This design was run with a modified .lib file in place of the original IHP SG13G2 PDK's. Gate delays, capacitances and power were changed (see the excerpt below), so these are not the results of the original IHP SG13G2. The PDK's .lef, .gds and wire RC files are unchanged.

===== src/rtl/clock_alarm_fsm.sv =====
// rtl/clock_alarm_fsm.sv - HH:MM:SS clock with set/inc button FSM, seconds LED bar and timed alarm
// Alarm registers, match and ring counter are built only when CLOCK_ALARM_EN is defined.
module clock_alarm_fsm #(
  parameter int TICK_DIV  = 50_000_000,
  parameter int LED_N     = 10,
  parameter int ALARM_LEN = 30
) (
  input  logic             clk,
  input  logic             rst,
  input  logic             set,
  input  logic             inc,
  input  logic             dn,
  input  logic             alm_sel,
  input  logic             alm_en,
  input  logic             ack,
  output logic [1:0]       hr_tens,
  output logic [3:0]       hr_ones,
  output logic [2:0]       min_tens,
  output logic [3:0]       min_ones,
  output logic [5:0]       sec,
  output logic [1:0]       mode,
  output logic [LED_N-1:0] leds,
  output logic             alarm
);
  localparam int PRE_W = $clog2(TICK_DIV);
  localparam logic [1:0] S_IDLE     = 2'b00;
  localparam logic [1:0] S_SET_HOUR = 2'b01;
  localparam logic [1:0] S_SET_MIN  = 2'b10;

  logic [PRE_W-1:0] pre_q, pre_d;
  logic             set_q, inc_q;
  logic [1:0]       mode_q, mode_d;
  logic [5:0]       hr_q, hr_d, min_q, min_d, sec_q, sec_d;
  logic [1:0]       hr_tens_q, hr_tens_d;
  logic [3:0]       hr_ones_q, hr_ones_d;
  logic [2:0]       min_tens_q, min_tens_d;
  logic [3:0]       min_ones_q, min_ones_d;
  logic [LED_N-1:0] leds_q, leds_d;
  logic             set_ev, inc_ev, tick, time_run, alm_sel_eff;
  logic [5:0]       disp_hr, disp_min;
  int               led_k;

  function automatic logic [5:0] step(input logic [5:0] v, input logic [5:0] top, input logic down);
    if (down) return (v == 6'd0) ? top : v - 6'd1;
    return (v == top) ? 6'd0 : v + 6'd1;
  endfunction

  always_comb begin
    set_ev   = set & ~set_q;
    inc_ev   = inc & ~inc_q;
    tick     = (pre_q == PRE_W'(TICK_DIV - 1));
    time_run = (mode_q == S_IDLE) || alm_sel_eff;
    pre_d    = tick ? '0 : pre_q + PRE_W'(1);

    mode_d = mode_q;
    case (mode_q)
      S_IDLE:     if (set_ev) mode_d = S_SET_HOUR;
      S_SET_HOUR: if (set_ev) mode_d = S_SET_MIN;
      S_SET_MIN:  if (set_ev) mode_d = S_IDLE;
      default:    mode_d = S_IDLE;
    endcase

    sec_d = sec_q;
    min_d = min_q;
    hr_d  = hr_q;
    if (tick && time_run) begin
      if (sec_q == 6'd59) begin
        sec_d = '0;
        if (min_q == 6'd59) begin
          min_d = '0;
          hr_d  = (hr_q == 6'd23) ? 6'd0 : hr_q + 6'd1;
        end else begin
          min_d = min_q + 6'd1;
        end
      end else begin
        sec_d = sec_q + 6'd1;
      end
    end

    if (inc_ev && !alm_sel_eff) begin
      if (mode_q == S_SET_HOUR)     hr_d  = step(hr_q, 6'd23, dn);
      else if (mode_q == S_SET_MIN) min_d = step(min_q, 6'd59, dn);
    end

    // Entering a time edit restarts the current second from zero
    if (set_ev && mode_q == S_IDLE && !alm_sel_eff) begin
      sec_d = '0;
      pre_d = '0;
    end
  end

  always_comb begin
    hr_tens_d  = 2'(disp_hr / 6'd10);
    hr_ones_d  = 4'(disp_hr % 6'd10);
    min_tens_d = 3'(disp_min / 6'd10);
    min_ones_d = 4'(disp_min % 6'd10);
    led_k      = ((int'(sec_d) + 1) * LED_N) / 60;
    leds_d     = '0;
    for (int i = 0; i < LED_N; i++) leds_d[i] = (i < led_k);
  end

  always_ff @(posedge clk) begin
    if (!rst) begin
      pre_q      <= '0;
      set_q      <= 1'b0;
      inc_q      <= 1'b0;
      mode_q     <= S_IDLE;
      hr_q       <= '0;
      min_q      <= '0;
      sec_q      <= '0;
      hr_tens_q  <= '0;
      hr_ones_q  <= '0;
      min_tens_q <= '0;
      min_ones_q <= '0;
      leds_q     <= '0;
    end else begin
      pre_q      <= pre_d;
      set_q      <= set;
      inc_q      <= inc;
      mode_q     <= mode_d;
      hr_q       <= hr_d;
      min_q      <= min_d;
      sec_q      <= sec_d;
      hr_tens_q  <= hr_tens_d;
      hr_ones_q  <= hr_ones_d;
      min_tens_q <= min_tens_d;
      min_ones_q <= min_ones_d;
      leds_q     <= leds_d;
    end
  end

`ifdef CLOCK_ALARM_EN
  logic [5:0] ahr_q, ahr_d, amin_q, amin_d, ring_q, ring_d;
  logic       alarm_q, alarm_d, match;

  assign alm_sel_eff = alm_sel;
  assign disp_hr     = (mode_d != S_IDLE && alm_sel) ? ahr_d  : hr_d;
  assign disp_min    = (mode_d != S_IDLE && alm_sel) ? amin_d : min_d;

  always_comb begin
    ahr_d   = ahr_q;
    amin_d  = amin_q;
    ring_d  = ring_q;
    alarm_d = alarm_q;
    if (inc_ev && alm_sel) begin
      if (mode_q == S_SET_HOUR)     ahr_d  = step(ahr_q, 6'd23, dn);
      else if (mode_q == S_SET_MIN) amin_d = step(amin_q, 6'd59, dn);
    end
    // A match wins over ack so a held ack still lets the ring show for one cycle
    match = tick && mode_q == S_IDLE && sec_q == 6'd59 && alm_en &&
            hr_d == ahr_q && min_d == amin_q;
    if (match) begin
      alarm_d = 1'b1;
      ring_d  = 6'(ALARM_LEN);
    end else if (ack || !alm_en) begin
      alarm_d = 1'b0;
      ring_d  = '0;
    end else if (tick && ring_q != 6'd0) begin
      ring_d  = ring_q - 6'd1;
      alarm_d = (ring_q != 6'd1);
    end
  end

  always_ff @(posedge clk) begin
    if (!rst) begin
      ahr_q   <= '0;
      amin_q  <= '0;
      ring_q  <= '0;
      alarm_q <= 1'b0;
    end else begin
      ahr_q   <= ahr_d;
      amin_q  <= amin_d;
      ring_q  <= ring_d;
      alarm_q <= alarm_d;
    end
  end

  assign alarm = alarm_q;
`else
  logic unused_alm;
  assign unused_alm  = ^{alm_sel, alm_en, ack};
  assign alm_sel_eff = 1'b0;
  assign disp_hr     = hr_d;
  assign disp_min    = min_d;
  assign alarm       = 1'b0;
`endif

  assign hr_tens  = hr_tens_q;
  assign hr_ones  = hr_ones_q;
  assign min_tens = min_tens_q;
  assign min_ones = min_ones_q;
  assign sec      = sec_q;
  assign mode     = mode_q;
  assign leds     = leds_q;
endmodule


===== config.mk =====
export PLATFORM = ihp-sg13g2
export DESIGN_NAME = clock_alarm_fsm
export DESIGN_NICKNAME = d
export VERILOG_FILES = /design/src/rtl/clock_alarm_fsm.sv
export SDC_FILE = /design/constraint.sdc
export NUM_CORES = 1
export LEC_CHECK = 0
export BUFFER_PORTS_ARGS = -buffer_cell sg13g2_buf_2
export CORE_MARGIN = 20
export CORE_UTILIZATION = 38
export CTS_CLUSTER_DIAMETER = 30
export DETAILED_ROUTE_END_ITERATION = 10
export LIB_FILES = /design/modified/sg13g2_stdcell_typ_1p20V_25C.lib
export PLACE_DENSITY_LB_ADDON = 0.12
export SLEW_MARGIN = 20
export SYNTH_ARGS = -nofsm -noshare
export SYNTH_HDL_FRONTEND = slang
export SYNTH_SLANG_ARGS = --single-unit
export TNS_END_PERCENT = 100

===== constraint.sdc =====
create_clock -name clk -period 10.2 [get_ports clk]
set_clock_uncertainty 0.15 [all_clocks]
set_input_delay 0.51 -clock clk [delete_from_list [all_inputs] [get_ports clk]]
set_output_delay 0.51 -clock clk [all_outputs]
set_load 0.02 [all_outputs]

===== ihp-sg13g2_excerpts/config.mk =====
# Some lines of ihp-sg13g2/config.mk
# A value set with ?= is a default, which the design's own settings replace.
export DONT_USE_CELLS += \
sg13g2_lgcp_1 \
sg13g2_sighold \
sg13g2_slgcp_1 \
sg13g2_dfrbp_2
export MIN_ROUTING_LAYER    ?= Metal2
export MAX_ROUTING_LAYER    ?= Metal5

===== ihp-sg13g2_excerpts/tech.lef =====
# Some lines of ihp-sg13g2/lef/sg13g2_tech.lef
LAYER Metal1
  TYPE ROUTING ;
  DIRECTION HORIZONTAL ;
  PITCH 0.42 ;
  WIDTH 0.16 ;
END Metal1
LAYER Metal2
  TYPE ROUTING ;
  DIRECTION VERTICAL ;
  PITCH 0.48 ;
  WIDTH 0.20 ;
END Metal2
LAYER Metal3
  TYPE ROUTING ;
  DIRECTION HORIZONTAL ;
  PITCH 0.42 ;
  WIDTH 0.20 ;
END Metal3
LAYER Metal4
  TYPE ROUTING ;
  DIRECTION VERTICAL ;
  PITCH 0.48 ;
  WIDTH 0.20 ;
END Metal4
LAYER Metal5
  TYPE ROUTING ;
  DIRECTION HORIZONTAL ;
  PITCH 0.42 ;
  WIDTH 0.20 ;
END Metal5
# Some lines of ihp-sg13g2/lef/sg13g2_stdcell.lef
SITE CoreSite
  CLASS CORE ;
  SIZE 0.48 BY 3.78 ;
END CoreSite

===== ihp-sg13g2_excerpts/setRC.tcl =====
# Some lines of ihp-sg13g2/setRC.tcl
# kohm/um and pF/um, for estimates until the routed wires are extracted.
set_layer_rc -layer Metal2 -resistance 2.53519E-03 -capacitance 1.69121E-04
set_layer_rc -layer Metal3 -resistance 1.54329E-03 -capacitance 1.82832E-04
set_layer_rc -layer Metal4 -resistance 6.31424E-04 -capacitance 1.66454E-04
set_layer_rc -layer Metal5 -resistance 6.84051E-04 -capacitance 8.57431E-05
set_wire_rc -signal -resistance 2.07259E-03 -capacitance 1.73072E-04
set_wire_rc -clock -resistance 2.48603E-03 -capacitance 1.44812E-04

===== ihp-sg13g2_excerpts/modified/cells.lib =====
/* Modified .lib (not the original IHP SG13G2 values) */
/* An excerpt, not the whole library; the values are the modified ones that the flow read. It holds,
   for a selection of cell families, the type with the most total area after synthesis of run 1.
   Some cells of the worst setup path after layout of run 1 are included. Delay tables are given for
   some arcs of that path, cut to the rows and columns near its slews and loads. Of an arc's
   conditions, only those that set its delay on the path are kept. The other tables are samples, cut
   to their first index points. Everything else is left out. */
/* /design/modified/sg13g2_stdcell_typ_1p20V_25C.lib (modified) */
library (sg13g2_stdcell_typ_1p20V_25C) {
  delay_model : table_lookup;
  capacitive_load_unit (1,pf);
  leakage_power_unit : "1pW";
  time_unit : "1ns";
  voltage_unit : "1V";
  nom_voltage : 1.2;
  power_lut_template (POWER_7x7ds1) {
    variable_1 : input_transition_time;
    variable_2 : total_output_net_capacitance;
  }
  lu_table_template (TIMING_DELAY_7x7ds1) {
    variable_1 : input_net_transition;
    variable_2 : total_output_net_capacitance;
  }
  power_lut_template (passive_POWER_7x1ds1) {
    variable_1 : input_transition_time;
  }
  cell (sg13g2_a21oi_1) {
    area : 9.072;
    cell_leakage_power : 81.2787;
    pin (Y) {
      direction : "output";
      function : "!((A1*A2)+B1)";
      max_capacitance : 0.3;
    }
    pin (A1) {
      direction : "input";
      capacitance : 0.002381;
    }
    pin (A2) {
      direction : "input";
      capacitance : 0.0024091;
    }
    pin (B1) {
      direction : "input";
      capacitance : 0.00227385;
    }
  }
  cell (sg13g2_a21oi_2) {
    area : 14.5152;
    pin (Y) {
      direction : "output";
      function : "!((A1*A2)+B1)";
      max_capacitance : 0.6;
      timing () {
        related_pin : "A2";
        timing_sense : negative_unate;
        timing_type : combinational;
        cell_fall (TIMING_DELAY_7x7ds1) {
          index_1 ("0.0186, 0.0966, 0.174");
          index_2 ("0.001, 0.0468, 0.078");
          values ( \
            "0.0570151, 0.193095, 0.282891", \
            "0.0961807, 0.245437, 0.335945", \
            "0.121291, 0.290612, 0.384866" \
          );
        }
      }
    }
    pin (A1) {
      direction : "input";
      capacitance : 0.0045923;
    }
    pin (A2) {
      direction : "input";
      capacitance : 0.00480342;
    }
    pin (B1) {
      direction : "input";
      capacitance : 0.00445569;
    }
  }
  cell (sg13g2_and2_1) {
    area : 9.072;
    cell_leakage_power : 184.397;
    pin (X) {
      direction : "output";
      function : "(A*B)";
      max_capacitance : 0.3;
      timing () {
        related_pin : "B";
        timing_sense : positive_unate;
        timing_type : combinational;
        cell_fall (TIMING_DELAY_7x7ds1) {
          index_1 ("0.0966, 0.174");
          index_2 ("0.001, 0.0234");
          values ( \
            "0.128523, 0.204622", \
            "0.159538, 0.237417" \
          );
        }
      }
    }
    pin (A) {
      direction : "input";
      capacitance : 0.00244086;
    }
    pin (B) {
      direction : "input";
      capacitance : 0.00243468;
    }
  }
  cell (sg13g2_buf_1) {
    area : 7.2576;
    cell_leakage_power : 147.825;
    pin (X) {
      direction : "output";
      function : "A";
      max_capacitance : 0.3;
      timing () {
        related_pin : "A";
        timing_sense : positive_unate;
        timing_type : combinational;
        cell_rise (TIMING_DELAY_7x7ds1) {
          index_1 ("0.3294, 0.6408");
          index_2 ("0.001, 0.0234");
          values ( \
            "0.186071, 0.283786", \
            "0.240878, 0.348611" \
          );
        }
      }
    }
    pin (A) {
      direction : "input";
      capacitance : 0.00194652;
    }
  }
  cell (sg13g2_dfrbpq_1) {
    area : 48.9888;
    cell_leakage_power : 495.201;
    pin (Q) {
      direction : "output";
      function : "IQ";
      max_capacitance : 0.3;
      timing () {
        related_pin : "CLK";
        timing_sense : non_unate;
        timing_type : rising_edge;
        cell_fall (TIMING_DELAY_7x7ds1) {
          index_1 ("0.0186, 0.0966");
          index_2 ("0.001, 0.0234");
          values ( \
            "0.183599, 0.24885", \
            "0.228354, 0.293755" \
          );
        }
      }
    }
    pin (CLK) {
      direction : "input";
      capacitance : 0.00238192;
      internal_power () {
        rise_power (passive_POWER_7x1ds1) {
          index_1 ("0.0186, 0.0966");
          values ( \
            "0.00850604, 0.00820859" \
          );
        }
      }
    }
    pin (D) {
      direction : "input";
      capacitance : 0.00122087;
    }
    pin (RESET_B) {
      direction : "input";
      capacitance : 0.00437453;
    }
    ff (IQ,IQN) {
      clear : "RESET_B'";
      clocked_on : "CLK";
      next_state : "D";
    }
  }
  cell (sg13g2_inv_1) {
    area : 5.4432;
    cell_leakage_power : 47.2524;
    pin (Y) {
      direction : "output";
      function : "!(A)";
      max_capacitance : 0.3;
      timing () {
        related_pin : "A";
        timing_sense : negative_unate;
        timing_type : combinational;
        cell_rise (TIMING_DELAY_7x7ds1) {
          index_1 ("0.0186, 0.0966");
          index_2 ("0.001, 0.0234");
          values ( \
            "0.0255002, 0.105272", \
            "0.0493934, 0.15795" \
          );
        }
      }
    }
    pin (A) {
      direction : "input";
      capacitance : 0.00197854;
    }
  }
  cell (sg13g2_mux2_1) {
    area : 18.144;
    cell_leakage_power : 347.338;
    pin (X) {
      direction : "output";
      function : "(!S*A0)+(S*A1)";
      max_capacitance : 0.3;
      timing () {
        related_pin : "S";
        timing_sense : negative_unate;
        timing_type : combinational;
        when : "(A0 * !A1)";
        cell_fall (TIMING_DELAY_7x7ds1) {
          index_1 ("0.0966, 0.174, 0.3294, 0.6408");
          index_2 ("0.001, 0.0234");
          values ( \
            "0.20983, 0.290356", \
            "0.235785, 0.316167", \
            "0.273014, 0.353511", \
            "0.327469, 0.407995" \
          );
        }
      }
    }
    pin (A0) {
      direction : "input";
      capacitance : 0.00278055;
    }
    pin (A1) {
      direction : "input";
      capacitance : 0.00288461;
    }
    pin (S) {
      direction : "input";
      capacitance : 0.00505031;
    }
  }
  cell (sg13g2_nand2_1) {
    area : 7.2576;
    cell_leakage_power : 86.9328;
    pin (Y) {
      direction : "output";
      function : "!(A*B)";
      max_capacitance : 0.3;
    }
    pin (A) {
      direction : "input";
      capacitance : 0.00253962;
    }
    pin (B) {
      direction : "input";
      capacitance : 0.00262075;
    }
  }
  cell (sg13g2_nand4_1) {
    area : 10.8864;
    pin (Y) {
      direction : "output";
      function : "!(A*B*C*D)";
      max_capacitance : 0.3;
      timing () {
        related_pin : "D";
        timing_sense : negative_unate;
        timing_type : combinational;
        cell_fall (TIMING_DELAY_7x7ds1) {
          index_1 ("0.0186, 0.0966, 0.174");
          index_2 ("0.0234, 0.039");
          values ( \
            "0.336548, 0.494636", \
            "0.374081, 0.532635", \
            "0.404332, 0.56358" \
          );
        }
      }
    }
    pin (A) {
      direction : "input";
      capacitance : 0.00252651;
    }
    pin (B) {
      direction : "input";
      capacitance : 0.0026491;
    }
    pin (C) {
      direction : "input";
      capacitance : 0.00266558;
    }
    pin (D) {
      direction : "input";
      capacitance : 0.00263942;
    }
  }
  cell (sg13g2_nor2_1) {
    area : 7.2576;
    cell_leakage_power : 58.0465;
    pin (Y) {
      direction : "output";
      function : "!(A+B)";
      max_capacitance : 0.3;
      internal_power () {
        related_pin : "B";
        rise_power (POWER_7x7ds1) {
          index_1 ("0.0186, 0.0966, 0.174");
          index_2 ("0.001, 0.0234, 0.039");
          values ( \
            "0.00199674, 0.00237021, 0.00237245", \
            "0.00192217, 0.00214379, 0.00217554", \
            "0.00205991, 0.00212402, 0.00214104" \
          );
        }
      }
    }
    pin (A) {
      direction : "input";
      capacitance : 0.00261498;
    }
    pin (B) {
      direction : "input";
      capacitance : 0.00251039;
    }
  }
  cell (sg13g2_nor4_2) {
    area : 21.7728;
    pin (Y) {
      direction : "output";
      function : "!(A+B+C+D)";
      max_capacitance : 0.6;
      timing () {
        related_pin : "C";
        timing_sense : negative_unate;
        timing_type : combinational;
        cell_rise (TIMING_DELAY_7x7ds1) {
          index_1 ("0.174, 0.3294, 0.6408");
          index_2 ("0.001, 0.0468, 0.078");
          values ( \
            "0.142877, 0.45444, 0.65635", \
            "0.167759, 0.508083, 0.711889", \
            "0.200712, 0.605183, 0.820886" \
          );
        }
      }
    }
    pin (A) {
      direction : "input";
      capacitance : 0.00495264;
    }
    pin (B) {
      direction : "input";
      capacitance : 0.00491676;
    }
    pin (C) {
      direction : "input";
      capacitance : 0.00487797;
    }
    pin (D) {
      direction : "input";
      capacitance : 0.00475921;
    }
  }
  cell (sg13g2_o21ai_1) {
    area : 9.072;
    cell_leakage_power : 105.111;
    pin (Y) {
      direction : "output";
      function : "!((A1+A2)*B1)";
      max_capacitance : 0.3;
      timing () {
        related_pin : "A2";
        timing_sense : negative_unate;
        timing_type : combinational;
        cell_rise (TIMING_DELAY_7x7ds1) {
          index_1 ("0.0186, 0.0966, 0.174");
          index_2 ("0.001, 0.0234");
          values ( \
            "0.0894802, 0.331037", \
            "0.134483, 0.385548", \
            "0.166069, 0.438796" \
          );
        }
      }
    }
    pin (A1) {
      direction : "input";
      capacitance : 0.00252866;
    }
    pin (A2) {
      direction : "input";
      capacitance : 0.00250545;
    }
    pin (B1) {
      direction : "input";
      capacitance : 0.00240722;
    }
  }
  cell (sg13g2_or2_1) {
    area : 9.072;
    cell_leakage_power : 94.2139;
    pin (X) {
      direction : "output";
      function : "(A+B)";
      max_capacitance : 0.3;
      timing () {
        related_pin : "A";
        timing_sense : positive_unate;
        timing_type : combinational;
        cell_rise (TIMING_DELAY_7x7ds1) {
          index_1 ("0.0186, 0.0966");
          index_2 ("0.001, 0.0234, 0.039");
          values ( \
            "0.0856774, 0.185958, 0.251976", \
            "0.142166, 0.243243, 0.309341" \
          );
        }
      }
    }
    pin (A) {
      direction : "input";
      capacitance : 0.00204906;
    }
    pin (B) {
      direction : "input";
      capacitance : 0.00190661;
    }
  }
  cell (sg13g2_tiehi) {
    area : 7.2576;
    cell_leakage_power : 51.6788;
    pin (L_HI) {
      direction : "output";
      function : "1";
    }
  }
  cell (sg13g2_xnor2_1) {
    area : 14.5152;
    cell_leakage_power : 161.657;
    pin (Y) {
      direction : "output";
      function : "!(A^B)";
      max_capacitance : 0.3;
      internal_power () {
        related_pin : "B";
        rise_power (POWER_7x7ds1) {
          index_1 ("0.0186, 0.0966");
          index_2 ("0.001, 0.0234, 0.039");
          values ( \
            "0.00890922, 0.00887219, 0.00867007", \
            "0.00853157, 0.00870813, 0.00866523" \
          );
        }
      }
    }
    pin (A) {
      direction : "input";
      capacitance : 0.00432878;
    }
    pin (B) {
      direction : "input";
      capacitance : 0.003918;
    }
  }
  cell (sg13g2_xor2_1) {
    area : 14.5152;
    pin (X) {
      direction : "output";
      function : "(A^B)";
      max_capacitance : 0.3;
      timing () {
        related_pin : "A";
        timing_sense : non_unate;
        timing_type : combinational;
        cell_fall (TIMING_DELAY_7x7ds1) {
          index_1 ("0.174, 0.3294, 0.6408");
          index_2 ("0.001, 0.0234, 0.039");
          values ( \
            "0.11264, 0.254576, 0.336494", \
            "0.144935, 0.319645, 0.411045", \
            "0.188711, 0.421654, 0.533374" \
          );
        }
      }
    }
    pin (A) {
      direction : "input";
      capacitance : 0.00442386;
    }
    pin (B) {
      direction : "input";
      capacitance : 0.00395442;
    }
  }
}

The following results are with the modified .lib, not the original.
* Yosys cells after proc, flatten, opt, wreduce, memory -nomap -nowiden
Index checks and enable logic that the tools add are counted.
** Operators by class
- Divide/modulo/power cells :: 5
- Mux-type cells :: 31
- Add/subtract/negate cells :: 7
- Multiply operators :: 1
- Bitwise gates (word level) :: 5
- Equal/unequal tests :: 9
- Order comparisons :: 10
- Reductions and logical operators :: 7
** Operator list (count)
- < comparator 4 x 32 -> 1 bit, first input constant :: 4
- two-way mux 6 bit :: 21
- < comparator 3 x 32 -> 1 bit, first input constant :: 2
- < comparator 5 x 32 -> 1 bit, first input constant :: 2
- divider 32 x 7 -> 32 bit, second input constant :: 1
- < comparator 1 x 32 -> 1 bit, first input constant :: 1
- < comparator 2 x 32 -> 1 bit, first input constant :: 1
- adder 26 x 1 -> 26 bit, second input constant :: 1
- == test 26 bit, second input constant :: 1
- adder 6 x 1 -> 6 bit, second input constant :: 3
- divider 6 x 4 -> 6 bit, second input constant :: 2
- == test 6 bit, second input constant :: 2
- logical NOT 6 bit :: 2
- remainder unit 6 x 4 -> 6 bit, second input constant :: 2
- subtractor 6 x 1 -> 6 bit, second input constant :: 2
- multiplier 7 x 3 -> 10 bit, second input constant :: 1
- adder 6 x 1 -> 7 bit, second input constant :: 1
- == test 6 x 5 -> 1 bit, second input constant :: 1
- two-way mux 1 bit :: 6
- two-way mux 2 bit :: 3
- inequality test 2 bit, second input constant :: 3
- one-hot mux 2 bit (3 select lines) :: 1
- inverter 1 bit :: 3
- AND reduction 3 bit :: 1
- other kinds (6) :: 8
** Storage, ports and cells
- Output and inout port bits :: 32
- Bits of input ports :: 8
- Flip-flop bits (word level) :: 71

* Longest topological paths before layout
Gate-level depths: netlist of run 1.
- Depth after elaboration :: 9
- Mapped depth :: 19
- Mapped depth without buffers :: 13

* Worst setup path before layout of run 1
OpenSTA, ideal clock, no wires.
- Kind :: register to register
- Start :: register mode_q[1] (netlist: mode[1])
- End :: register leds_q[6] (netlist: leds[6])
- Cell stages (with the launch flop) :: 19
- Library setup time :: 0.187 ns
- Data arrival time :: 3.229 ns
- Required time :: 9.863 ns
- Setup slack :: 6.634 ns
- Path buffers :: 5
- Clock period less this slack :: 3.566 ns
- Path through :: dfrbpq_1 > buf_4 > or2_1 > buf_4 > or4_1 > nor4_2 > nand3_1 > a21o_1 > a22oi_1 > nor2b_1 > buf_4 > or3_1 > buf_2 > a21oi_2 > a21oi_1 > mux2_1 > a221oi_1 > buf_2 > a221oi_1
** Between the ends
- Word-level cells in the longest chain between the ends :: 8
** Ends and longest elaborated chain
- start: declaration :: RTL line 32 : logic [1:0] mode_q, mode_d;
- start signal: assignment :: RTL line 120 : mode_q <= mode_d;
- logical NOT 2 bit (*) :: RTL line 52, 86
- logical AND 1 bit :: RTL line 66 : if (tick && time_run) begin
- two-way mux 6 bit :: RTL line 66
- two-way mux 6 bit (*) :: RTL line 86 : if (set_ev && mode_q == S_IDLE && !alm_sel_eff) begin
- adder 6 x 1 -> 7 bit (*) :: RTL line 97 : led_k = ((int'(sec_d) + 1) * LED_N) / 60;
- multiplier 7 x 3 -> 10 bit (*) :: RTL line 97
- divider 32 x 7 -> 32 bit (*) :: RTL line 97
- < comparator 4 x 32 -> 1 bit (*) :: RTL line 99 : for (int i = 0; i < LED_N; i++) leds_d[i] = (i < led_k);
- end signal: assignment :: RTL line 128 : leds_q <= leds_d;
- end: declaration :: RTL line 38 : logic [LED_N-1:0] leds_q, leds_d;
Every way passes the cells marked *; elsewhere a longest branch is shown, timed or not.
A chain may end at the register's enable or synchronous reset.

* Final worst setup path of run 1
- Start :: register pre_q[10]
- End :: register leds_q[6] (netlist: leds[6])
** Between the ends
- Word-level cells in the longest chain between the ends :: 8
** Ends and longest elaborated chain
- start: declaration :: RTL line 30 : logic [PRE_W-1:0] pre_q, pre_d;
- start signal: assignment :: RTL line 117 : pre_q <= pre_d;
- == test 26 bit :: RTL line 51 : tick = (pre_q == PRE_W'(TICK_DIV - 1));
- logical AND 1 bit :: RTL line 66
- two-way mux 6 bit :: RTL line 66
- two-way mux 6 bit :: RTL line 86
- adder 6 x 1 -> 7 bit :: RTL line 97
- multiplier 7 x 3 -> 10 bit :: RTL line 97
- divider 32 x 7 -> 32 bit :: RTL line 97
- < comparator 4 x 32 -> 1 bit :: RTL line 99
No other way between the ends.

* Use of the excerpt's cells after synthesis of run 1
** Instances and area
- dfrbpq_1 :: count 69, area 3380.2 um2
- nor2_1 :: count 105, area 762.0 um2
- xnor2_1 :: count 31, area 450.0 um2
- nand2_1 :: count 54, area 391.9 um2
- a21oi_1 :: count 36, area 326.6 um2
- o21ai_1 :: count 35, area 317.5 um2
- buf_1 :: count 42, area 304.8 um2
- mux2_1 :: count 16, area 290.3 um2
- xor2_1 :: count 19, area 275.8 um2
- and2_1 :: count 20, area 181.4 um2
- inv_1 :: count 26, area 141.5 um2
- nand4_1 :: count 10, area 108.9 um2
- or2_1 :: count 10, area 90.7 um2
- nor4_2 :: count 3, area 65.3 um2
- a21oi_2 :: count 2, area 29.0 um2
- tiehi :: count 1, area 7.3 um2
- other types (18) :: count 158, area 1755.7 um2
- all cells :: count 637, area 8879.0 um2

* Slew, load and delay along the final worst setup path of run 1
Loads are pin plus wire capacitance. Wire resistance can move a delay away from a plain table lookup.
** Start of the path
- Kind :: register to register
- Clock arrival at the launching flip-flop :: 0.4055 ns
** Arcs
- dfrbpq_1 :: arc CLK -> Q, edges rise -> fall, wire delay to the input 0.0000 ns, input slew 0.0396 ns, load capacitance 0.0152 pF, arc delay 0.2371 ns
- nor3_1 :: arc B -> Y, edges fall -> rise, wire delay to the input 0.0001 ns, input slew 0.0652 ns, load capacitance 0.0075 pF, arc delay 0.1581 ns
- nand4_1 :: arc D -> Y, edges rise -> fall, wire delay to the input 0.0001 ns, input slew 0.1442 ns, load capacitance 0.0242 pF, arc delay 0.4007 ns
- nor4_2 :: arc C -> Y, edges fall -> rise, wire delay to the input 0.0005 ns, input slew 0.3732 ns, load capacitance 0.0295 pF, arc delay 0.3898 ns
- buf_1 :: arc A -> X, edges rise -> rise, wire delay to the input 0.0006 ns, input slew 0.3539 ns, load capacitance 0.0213 pF, arc delay 0.2792 ns
- a21oi_2 :: arc A2 -> Y, edges rise -> fall, wire delay to the input 0.0004 ns, input slew 0.1373 ns, load capacitance 0.0124 pF, arc delay 0.1490 ns
- o21ai_1 :: arc A1 -> Y, edges fall -> rise, wire delay to the input 0.0001 ns, input slew 0.1178 ns, load capacitance 0.0270 pF, arc delay 0.4406 ns
- xor2_1 :: arc A -> X, edges rise -> fall, wire delay to the input 0.0006 ns, input slew 0.4445 ns, load capacitance 0.0098 pF, arc delay 0.2386 ns
- and2_1 :: arc B -> X, edges fall -> fall, wire delay to the input 0.0001 ns, input slew 0.1520 ns, load capacitance 0.0104 pF, arc delay 0.1832 ns
- o21ai_1 :: arc A2 -> Y, edges fall -> rise, wire delay to the input 0.0000 ns, input slew 0.0587 ns, load capacitance 0.0168 pF, arc delay 0.2864 ns
- a21oi_2 :: arc A1 -> Y, edges rise -> fall, wire delay to the input 0.0002 ns, input slew 0.3025 ns, load capacitance 0.0080 pF, arc delay 0.1744 ns
- a21oi_1 :: arc A2 -> Y, edges fall -> rise, wire delay to the input 0.0001 ns, input slew 0.1207 ns, load capacitance 0.0180 pF, arc delay 0.2718 ns
- mux2_1 :: arc S -> X, edges rise -> fall, wire delay to the input 0.0002 ns, input slew 0.2435 ns, load capacitance 0.0029 pF, arc delay 0.2592 ns
- a221oi_1 :: arc A2 -> Y, edges fall -> rise, wire delay to the input 0.0000 ns, input slew 0.0477 ns, load capacitance 0.0225 pF, arc delay 0.4509 ns
- a221oi_1 :: arc A2 -> Y, edges rise -> fall, wire delay to the input 0.0003 ns, input slew 0.4691 ns, load capacitance 0.0027 pF, arc delay 0.2549 ns
** End of the path
- Data arrival time :: 4.5827 ns
- Required time :: 10.2532 ns
- Setup slack :: 5.6706 ns

The following results are with the modified .lib, not the original.
==> metrics.yaml, run 1 <==
crit_chain: "nor3_1 > nand4_1 > nor4_2 > buf_1 > a21oi_2 > o21ai_1 > xor2_1 > and2_1 > o21ai_1 > a21oi_2 > a21oi_1 > mux2_1 > a221oi_1 > a221oi_1"
ctsHoldBuffers: 0
cp-end-kind: "flip-flop"
clk_latency_ns: 0.41
ys_warn_count: 1
final_nets: 743
crit_required_ns: 10.25
synth_common_cells: "105 x nor2_1, 69 x dfrbpq_1, 54 x nand2_1"
ys_ff_latch: 69
synthFlopType: "dfrbpq_1"
grt_pass1_vias: 4345
rows: 39
finalCriticalPeriod_ns: 4.529
ios: 40
post-cts-setup-buffers: 0
crit_family: "compound AO/OA/AOI/OAI gates"
drt_wl_total_um: 16080
syn_area_um2: 8880
die_w_um: 192.9
grt_antenna_before_repair: 0
instances_no_fill: 744
initial_core_util_pct: 39.46
grt_use_total_pct: 6.073
crit_slowest_cell: "a221oi_1"
drv_fanout: 1
max-slew-margin-rel_pct: 75.17
crit_type: "flip-flop to flip-flop"
routabilityCongestion: 0.4692
die_y_um: 192.9
post_drt_wl_per_cell_um: 21.61
cp_max_fo: 6
core_area_um2: 22500
setup_slack_ns: 5.671
hold_path.class: "input port to flip-flop"
p_per_area_nw_per_um2: 74.13
dieArea_um2: 37200
area_delta_synth_final_pct: 16.22
first_pass_iters: 4
port_buffers: 35
clkTransAtPathRegs_ns: 0.04
cts_made_buffers: 17
ctsResizeCount: 0
syn_area_per_cell_um2: 13.94
cp_num_buf_inv: 1
drc_errors: 0
final_antenna_net_count: 0
finalHoldViolCount: 0
violations: "fanout limit"
grt_pass1_wl_um: 26230
cts_root_buffer: "buf_8"
setup_viol: 0
netlist-cell-type-count: 34
grt_max_degree: 17
h-tree-depth: 4
drive_above_1_share_pct: 9.274
dr_total_vias: 4327
post-dp-hpwl_um: 12530
synth_area_leader_cell: "dfrbpq_1"
cpPeakStageDelay_ns: 0.45
power_leakage_nw: 733.0
synth-seq-area-share_pct: 38.07
ys_top_cells_by_area: "dfrbpq_1 38%, nor2_1 8.6%, xnor2_1 5.1%"
arrival_ns: 4.58
cp-start-kind: "flip-flop"
via_per_inst: 5.816
irDropWorstVdd_v: 0.001681
worst_pin_slew_ns: 0.6227
min_period_over_period_pct: 44.41
synth_cells: 637
tapCellCount: 0
drv_cap: 0
max_clock_freq_mhz: 220.8
cts_tree: "done"
rsz0062_at_grt: "false"
globalRouteOverflowTotal: 0
clock_sinks: 69
place_ws_ns: 5.686
status: "finished with violations"
tns_ns: 0
yosysMostFrequentCell: "nor2_1"
slew_violations: 0
insertedDiodeCount: 0
clock_path_buffers: 2
initialDrtViolationCount: 158
synth.top_cell.area_share_pct: 38.07
dp.cells: 716
==> cells in the final DEF (no fill, tap or decap), types with 21 or more instances in the layout <==
cell | netlist | layout
o21ai_1 | 35 | 35
dfrbpq_1 | 69 | 69
nand2_1 | 54 | 54
nor3_1 | 22 | 22
tiehi | 1 | 69
inv_1 | 26 | 26
a21oi_1 | 36 | 36
buf_2 | 5 | 46
nand3_1 | 21 | 21
nor2_1 | 105 | 105
buf_1 | 42 | 28
xnor2_1 | 31 | 31
==> routing by layer <==
metal / share of wire [%] / wire (µm) / GRT usage (%)
Metal3: 44 / 7132 / 9.877
Metal4: 2.0 / 317 / 0
Metal5: 0 / 0 / 0
Metal2: 54 / 8631 / 14.96
==> metrics by stage <==
stage / utilization [%] / total power, W / hold slack (ns) / instance area [µm²]
5_1_grt: 45.86 / 0.0007910 / 0.1516 / 10320
3_3_place_gp: 42.09 / 0.0003319 / 0.1831 / 9471
6_report: 45.86 / 0.0007650 / 0.1826 / 10320
4_1_cts: 45.86 / 0.0007727 / 0.1562 / 10320
2_1_floorplan: - / 0.0003227 / 0.1592 / 9373
3_5_place_dp: 42.09 / 0.0003325 / 0.1954 / 9471
==> cells by family after synthesis <==
kind of cell / synth area share, %
and+or+nand+nor: 29.71
AOI/OAI and AO/OA: 13.83
buffers and inverters: 6.355
DFF: 38.07
xor gates and xnor gates: 8.174
muxes: 3.699
other: 0.1635
==> final cells by class <==
| class | count | area, µm² |
|---|---|---|
| inverters | 26 | 141.5 |
| multi-input cells | 488 | 4921 |
| repair buffers | 63 | 520.7 |
| clock buffers | 28 | 849.1 |
| tie cells | 70 | 508.0 |
| flip-flops and latches | 69 | 3380 |
| fillers | 1395 | 12180 |
==> final timing paths <==
| check | end | cells past startpoint | slack, ns | start |
|---|---|---|---|---|
| hold reg to reg | pre_q[0] | 1 | 0.21 | pre_q[0] |
| setup / recovery | leds[6] | 14 | 5.67 | pre_q[10] |
| setup reg to reg | leds[6] | 14 | 5.67 | pre_q[10] |
| hold / removal | set_q | 2 | 0.18 | set |
==> sequential cells by signal, summed over array words and instances (netlist names) <==
signal / cells
leds: 10
pre_q: 26
min_ones: 3
inc_q: 1
min_q: 6
hr_tens: 2
hr_ones: 3
sec: 6
mode: 2
min_tens: 3
set_q: 1
hr_q: 6
==> report_power, final <==
part	internal, W	switching (W)	total (W)
logic	0.0000170	0.0000231	0.0000402
registers	0.000286	0.00000238	0.000289
clock network	0.000347	0.0000885	0.000436
Power figures use the tool's default switching activity.
==> run 2: changes to the inputs <==
--- a/config.mk
+++ b/config.mk
@@ -5,6 +5,7 @@
 export SDC_FILE = /design/constraint.sdc
 export NUM_CORES = 1
 export LEC_CHECK = 0
+export ABC_AREA = 1
 export BUFFER_PORTS_ARGS = -buffer_cell sg13g2_buf_2
 export CORE_MARGIN = 20
 export CORE_UTILIZATION = 38
==> constraint.sdc (replaced) <==
create_clock -name clk -period 4.3 [get_ports clk]
set_clock_uncertainty 0.15 [all_clocks]
set_input_delay 0.215 -clock clk [delete_from_list [all_inputs] [get_ports clk]]
set_output_delay 0.215 -clock clk [all_outputs]
set_load 0.02 [all_outputs]
The following results are with the modified .lib, not the original.
==> metrics.yaml, run 2 <==
status: "finished with violations"
violations: "fanout limit"
finalCriticalPeriod_ns: 4.196  # -0.3332 ns
synthFlopType: "dfrbpq_1"
crit_required_ns: 4.42  # -5.83 ns
via_per_inst: 5.057  # -13%
dieArea_um2: 34340  # -7.7%
synth_compound_area_share_pct: 6.914  # -6.9 points
cp-start-kind: "flip-flop"
netlist-cell-type-count: 29  # -15%
synth_area_leader_cell: "dfrbpq_1"
setup_viol: 0  # unchanged
synth-seq-area-share_pct: 42.12  # +4.1 points
drive_above_1_share_pct: 17.76  # +8.5 points
finalHoldViolCount: 0  # unchanged
largest_reg_flops: 26  # unchanged
drv_fanout: 1  # unchanged
final_common_cell: "nor2_1"
dpl_cell_area_um2: 8785  # -7.2%
clk_latency_ns: 0.41  # about the same
grt_antenna_before_repair: 0  # unchanged
crit_slowest_cell: "dfrbpq_2"
p_per_area_nw_per_um2: 180.2  # +140%
yosysMostFrequentCell: "nor2_1"
synth.top_cell.area_share_pct: 42.12  # +4.1 points
synth_mux_area_share_pct: 0  # -3.7 points
grt_max_degree: 17  # unchanged
power_leakage_nw: 609.5  # -17%
clkTransAtPathRegs_ns: 0.04  # about the same
initialDrtViolationCount: 146  # -7.6%
crit_end: "leds[8]"
cpMostUsedCell: "nand2_2"
p_total_w: 0.001816  # +140%
routabilityCongestion: 0.4749  # +1.2%
n_fill_cell: 1295  # -7.2%
synth_cells: 635  # -0.31%
h-tree-depth: 4  # unchanged
synth-xor-area-share_pct: 2.713  # -5.5 points
cts_tree: "done"
rows: 37  # -5.1%
globalRouteOverflowTotal: 0  # unchanged
r2r-end: "leds[8]"
drt_wl_total_um: 14470  # -10%
rsz0062_at_grt: "true"
clock_sinks: 69  # unchanged
dr_total_vias: 4071  # -5.9%
cp-startpoint: "pre_q[0]"
worst_pin_slew_ns: 0.3302  # -0.2925 ns
die_w_um: 185.3  # -3.9%
drc_errors: 0  # unchanged
max_clock_freq_mhz: 238.3  # +7.9%
ys_ff_latch: 69  # unchanged
slew_violations: 0  # unchanged
syn_area_um2: 8025  # -9.6%
first_pass_iters: 4  # unchanged
cpPeakStageDelay_ns: 0.24  # -0.21 ns
cp-end-kind: "flip-flop"
final_nets: 804  # +8.2%
min_period_over_period_pct: 97.59  # +53 points
tapCellCount: 0  # unchanged
synthSimpleGateAreaFrac_pct: 38.60  # +8.9 points
ys_top_cells_by_area: "dfrbpq_1 42%, nor2_1 15%, inv_1 7.0%"
post_drt_wl_per_cell_um: 17.97  # -17%
hold_path.class: "flip-flop to flip-flop"
syn_area_per_cell_um2: 12.64  # -9.3%
synth_common_cells: "169 x nor2_1, 103 x inv_1, 69 x dfrbpq_1"
clock_path_buffers: 2  # unchanged
post-dp-hpwl_um: 10960  # -12%
final_area_um2: 10080  # -2.4%
port_buffers: 35  # unchanged
grt_pass1_wl_um: 22690  # -14%
cts_root_buffer: "buf_8"
max-slew-margin-rel_pct: 86.83  # +12 points
irDropWorstVdd_v: 0.003726  # +120%
min_from: "pre_q[0]"
ff2ff_setup_slack_ns: 0.10  # -5.57 ns
reg2reg_depth: 32  # +18
arrival_ns: 4.32  # -0.26 ns
final_cell_mix: "163 x nor2_1, 99 x inv_1, 69 x tiehi"
initial_core_util_pct: 39.58  # +0.12 points
cts_made_buffers: 17  # unchanged
ys_warn_count: 1  # unchanged
crit_type: "flip-flop to flip-flop"
core_area_um2: 20270  # -9.9%
cp_max_fo: 7  # +1
synth_comb_area_leader: "simple AND/OR/NAND/NOR gates"
rr_startpoint: "pre_q[0]"
die_y_um: 185.3  # -3.9%
insertedDiodeCount: 0  # unchanged
area_delta_synth_final_pct: 25.57
grt_pass1_vias: 3895  # -10%
regMostFlops: "pre_q"
drv_cap: 0  # unchanged
ios: 40  # unchanged
grt_use_total_pct: 5.705  # -0.37 points
final_antenna_net_count: 0  # unchanged
run 2: cells by family (layout without fill, tap and decap cells):
logic type,Yosys count,in the layout
XOR/XNOR,15,15
flip-flops,69,69
AND/OR/NAND/NOR,364,364
AO/OA/AOI/OAI,58,58
buffers and inverters,127,229
other,2,70
run 2: repair_timing:
item                       4_1_cts  5_1_grt
hold buffers                     3        0
hold endpoints to repair         3        0
setup buffers                    0       40
setup endpoints to repair        0        8
gates resized for setup          0       25
run 2: area by class of cell:
type	instances	area [µm²]	share of cell area (%)
repair buffers	90	760.2	7.544
multi-input cells	437	3948	39.18
inverters	111	629.6	6.248
clock buffers	28	849.1	8.426
tie cells	70	508.0	5.041
flip-flops and latches	69	3382	33.56
run 2: how the worst min path moves through the flow:
stage	end	slack [ns]	depth (start not counted)
2_1_floorplan	pre_q[0]	0.15	1
3_3_place_gp	pre_q[0]	0.17	1
3_5_place_dp	pre_q[0]	0.18	1
4_1_cts	pre_q[0]	0.19	1
5_1_grt	pre_q[0]	0.18	1
6_report	pre_q[0]	0.17	1
run 2: where the power goes:
group          switching (W)   total, W  internal [W]
Sequential        0.00000509   0.000688      0.000683
Combinational      0.0000550  0.0000900     0.0000349
Clock               0.000214    0.00104      0.000823
run 2: worst max-delay path, delay by kind of cell (launching register included):
kind / cells / cell delay, ns
buffers and inverters: 7 / 0.67
XOR/XNOR: 2 / 0.34
AND/OR/NAND/NOR: 23 / 2.65
flip-flops: 1 / 0.24
run 2: routing by layer:
metal   routed length, µm  global-route usage (%)  vias to the layer above
Metal5                  0                       0                        -
Metal4                320                       0                        0
Metal1                  -                       -                     2295
Metal3               5906                   8.836                       65
Metal2               8242                   14.65                     1711
run 2: stage by stage:
step	cells	TNS (ns)	worst slack, ns	util [%]	hold WS (ns)
finish	805	0	0.1038	49.70	0.1675
global route	805	-1.401	-0.2499	49.70	0.1847
CTS	765	0	0.04521	47.76	0.1942
detailed placement	734	0	0.08849	43.33	0.1792
global placement	734	0	0.2022	43.33	0.1654
floorplan	703	0	0.8358	-	0.1495
==> run 3: changes to the inputs <==
--- a/config.mk
+++ b/config.mk
@@ -13,6 +13,7 @@
 export DETAILED_ROUTE_END_ITERATION = 10
 export LIB_FILES = /design/modified/sg13g2_stdcell_typ_1p20V_25C.lib
 export PLACE_DENSITY_LB_ADDON = 0.12
+export REMOVE_ABC_BUFFERS = 1
 export SLEW_MARGIN = 20
 export SYNTH_ARGS = -nofsm -noshare
 export SYNTH_HDL_FRONTEND = slang
The following results are with the modified .lib, not the original.
==> metrics.yaml, run 3 (synthesis gave the netlist of run 2 again) <==
arrival_ns: 4.23  # -0.09 ns
clk_latency_ns: 0.41  # about the same
tapCellCount: 0  # unchanged
cts_tree: "done"
finalCriticalPeriod_ns: 4.098  # -0.09819 ns
final_nets: 792  # -1.5%
min_period_over_period_pct: 95.30  # -2.3 points
area_delta_synth_final_pct: 24.10
drv_cap: 0  # unchanged
cp_max_fo: 5  # -2
max_clock_freq_mhz: 244.0  # +2.4%
die_w_um: 185.3  # unchanged
regArea_um2: 3384  # about the same
final_area_um2: 9959  # -1.2%
grt_use_total_pct: 5.754  # +0.049 points
grt_pass1_wl_um: 22730  # +0.19%
crit_required_ns: 4.43  # about the same
grt_antenna_before_repair: 0  # unchanged
multiInputGateArea_um2: 3923  # -0.64%
irDropWorstVdd_v: 0.001869  # -50%
worst_pin_slew_ns: 0.3265  # -0.003701 ns
crit_slowest_cell: "dfrbpq_2"
dr_total_vias: 4030  # -1.0%
final_antenna_net_count: 0  # unchanged
rows: 37  # unchanged
grt_pass1_vias: 4008  # +2.9%
crit_type: "flip-flop to flip-flop"
regMostFlops: "pre_q"
first_pass_iters: 4  # unchanged
final_core_util_pct: 49.12  # -0.58 points
cpMostUsedCell: "nor2b_2"
n_fill_cell: 1268  # -2.1%
grt_max_degree: 17  # unchanged
dieArea_um2: 34340  # unchanged
core_area_um2: 20270  # unchanged
cts_made_buffers: 17  # unchanged
dpl_cell_area_um2: 8800  # +0.17%
drive_above_1_share_pct: 17.40  # -0.36 points
dp.cells: 736  # +0.27%
violations: "fanout limit"
h-tree-depth: 4  # unchanged
max-slew-margin-rel_pct: 86.98  # +0.15 points
clock_path_buffers: 2  # unchanged
insertedDiodeCount: 0  # unchanged
drt_wl_total_um: 13850  # -4.3%
cts_root_buffer: "buf_8"
rsz0062_at_grt: "true"
power_leakage_nw: 618.7  # +1.5%
hold_path.class: "flip-flop to flip-flop"
cpPeakStageDelay_ns: 0.23  # about the same
cp-end-kind: "flip-flop"
final_common_cell: "nor2_1"
cp-start-kind: "flip-flop"
wl_metal4_um: 255  # -20%
routabilityCongestion: 0.4741  # -0.17%
drc_errors: 0  # unchanged
via_per_inst: 5.082  # +0.49%
p_per_area_nw_per_um2: 182.2  # +1.1%
slew_violations: 0  # unchanged
finalHoldViolCount: 0  # unchanged
status: "finished with violations"
largest_reg_flops: 26  # unchanged
clkTransAtPathRegs_ns: 0.04  # about the same
initial_core_util_pct: 39.58  # unchanged
post-dp-hpwl_um: 10900  # -0.58%
die_y_um: 185.3  # unchanged
setup_viol: 0  # unchanged
instances_no_fill: 793  # -1.5%
port_buffers: 35  # unchanged
post_drt_wl_per_cell_um: 17.46  # -2.9%
initialDrtViolationCount: 165  # +13%
wl_metal3_um: 5663  # -4.1%
clock_sinks: 69  # unchanged
drv_fanout: 1  # unchanged
metal2_length_um: 7926  # -3.8%
final_cell_mix: "162 x nor2_1, 102 x inv_1, 69 x tiehi"
globalRouteOverflowTotal: 0  # unchanged
ios: 40  # unchanged
run 3: cell types whose count changed in the layout (fill, tap and decap cells not counted), sizes merged:
cell and change:
buf -13, dlygate4sd3 +1
run 3: worst paths after layout:
kind | start | endpoint | slack (ns) | depth (start not counted)
hold / removal | pre_q[25] | pre_q[25] | 0.20 | 1
setup reg to reg | pre_q[0] | leds[2] | 0.20 | 35
hold reg to reg | pre_q[25] | pre_q[25] | 0.20 | 1
setup / recovery | pre_q[0] | leds[2] | 0.20 | 35
run 3: routing by layer:
metal / vias up / share of wire (%) / global-route usage [%]
Metal1: 2266 / - / -
Metal2: 1718 / 57 / 15.07
Metal3: 46 / 41 / 8.684
Metal4: 0 / 1.8 / 0
Metal5: - / 0 / 0
run 3: worst max-delay path, delay by kind of cell (launching register included):
kind	cells	cell delay, ns
AND/OR/NAND/NOR	28	2.72
flip-flops	1	0.23
XOR/XNOR	3	0.41
buffers and inverters	4	0.46
run 3: layout make-up:
cell class	instances	area share, %
Inverter	111	6.267
Clock buffer	28	8.526
Tie cell	70	5.101
Timing Repair Buffer	78	6.741
Multi-Input combinational cell	437	39.39
Sequential cell	69	33.98
run 3: where the power goes:
part | switching (W) | internal [W]
Combinational | 0.0000555 | 0.0000362
Sequential | 0.00000457 | 0.000683
Clock | 0.000211 | 0.000823
Total | 0.000271 | 0.00154
run 3: repair_timing:
item | 4_1_cts | 5_1_grt
endpoints found under the setup margin | 0 | 8
hold buffers | 4 | 0
hold endpoints to repair | 4 | 0
setup buffers | 0 | 25
resized for setup | 0 | 18
run 3: per-stage QoR:
| step | hold WS (ns) | setup TNS [ns] | setup slack, ns | total power, W |
|---|---|---|---|---|
| CTS | 0.1840 | 0 | 0.2200 | 0.001835 |
| detailed placement | 0.1695 | 0 | 0.2329 | 0.0007848 |
| global placement | 0.1655 | 0 | 0.2685 | 0.0007823 |
| finish | 0.2002 | 0 | 0.2020 | 0.001814 |
| floorplan | 0.1495 | 0 | 0.7307 | 0.0007548 |
| global route | 0.2178 | -1.165 | -0.2483 | 0.001883 |
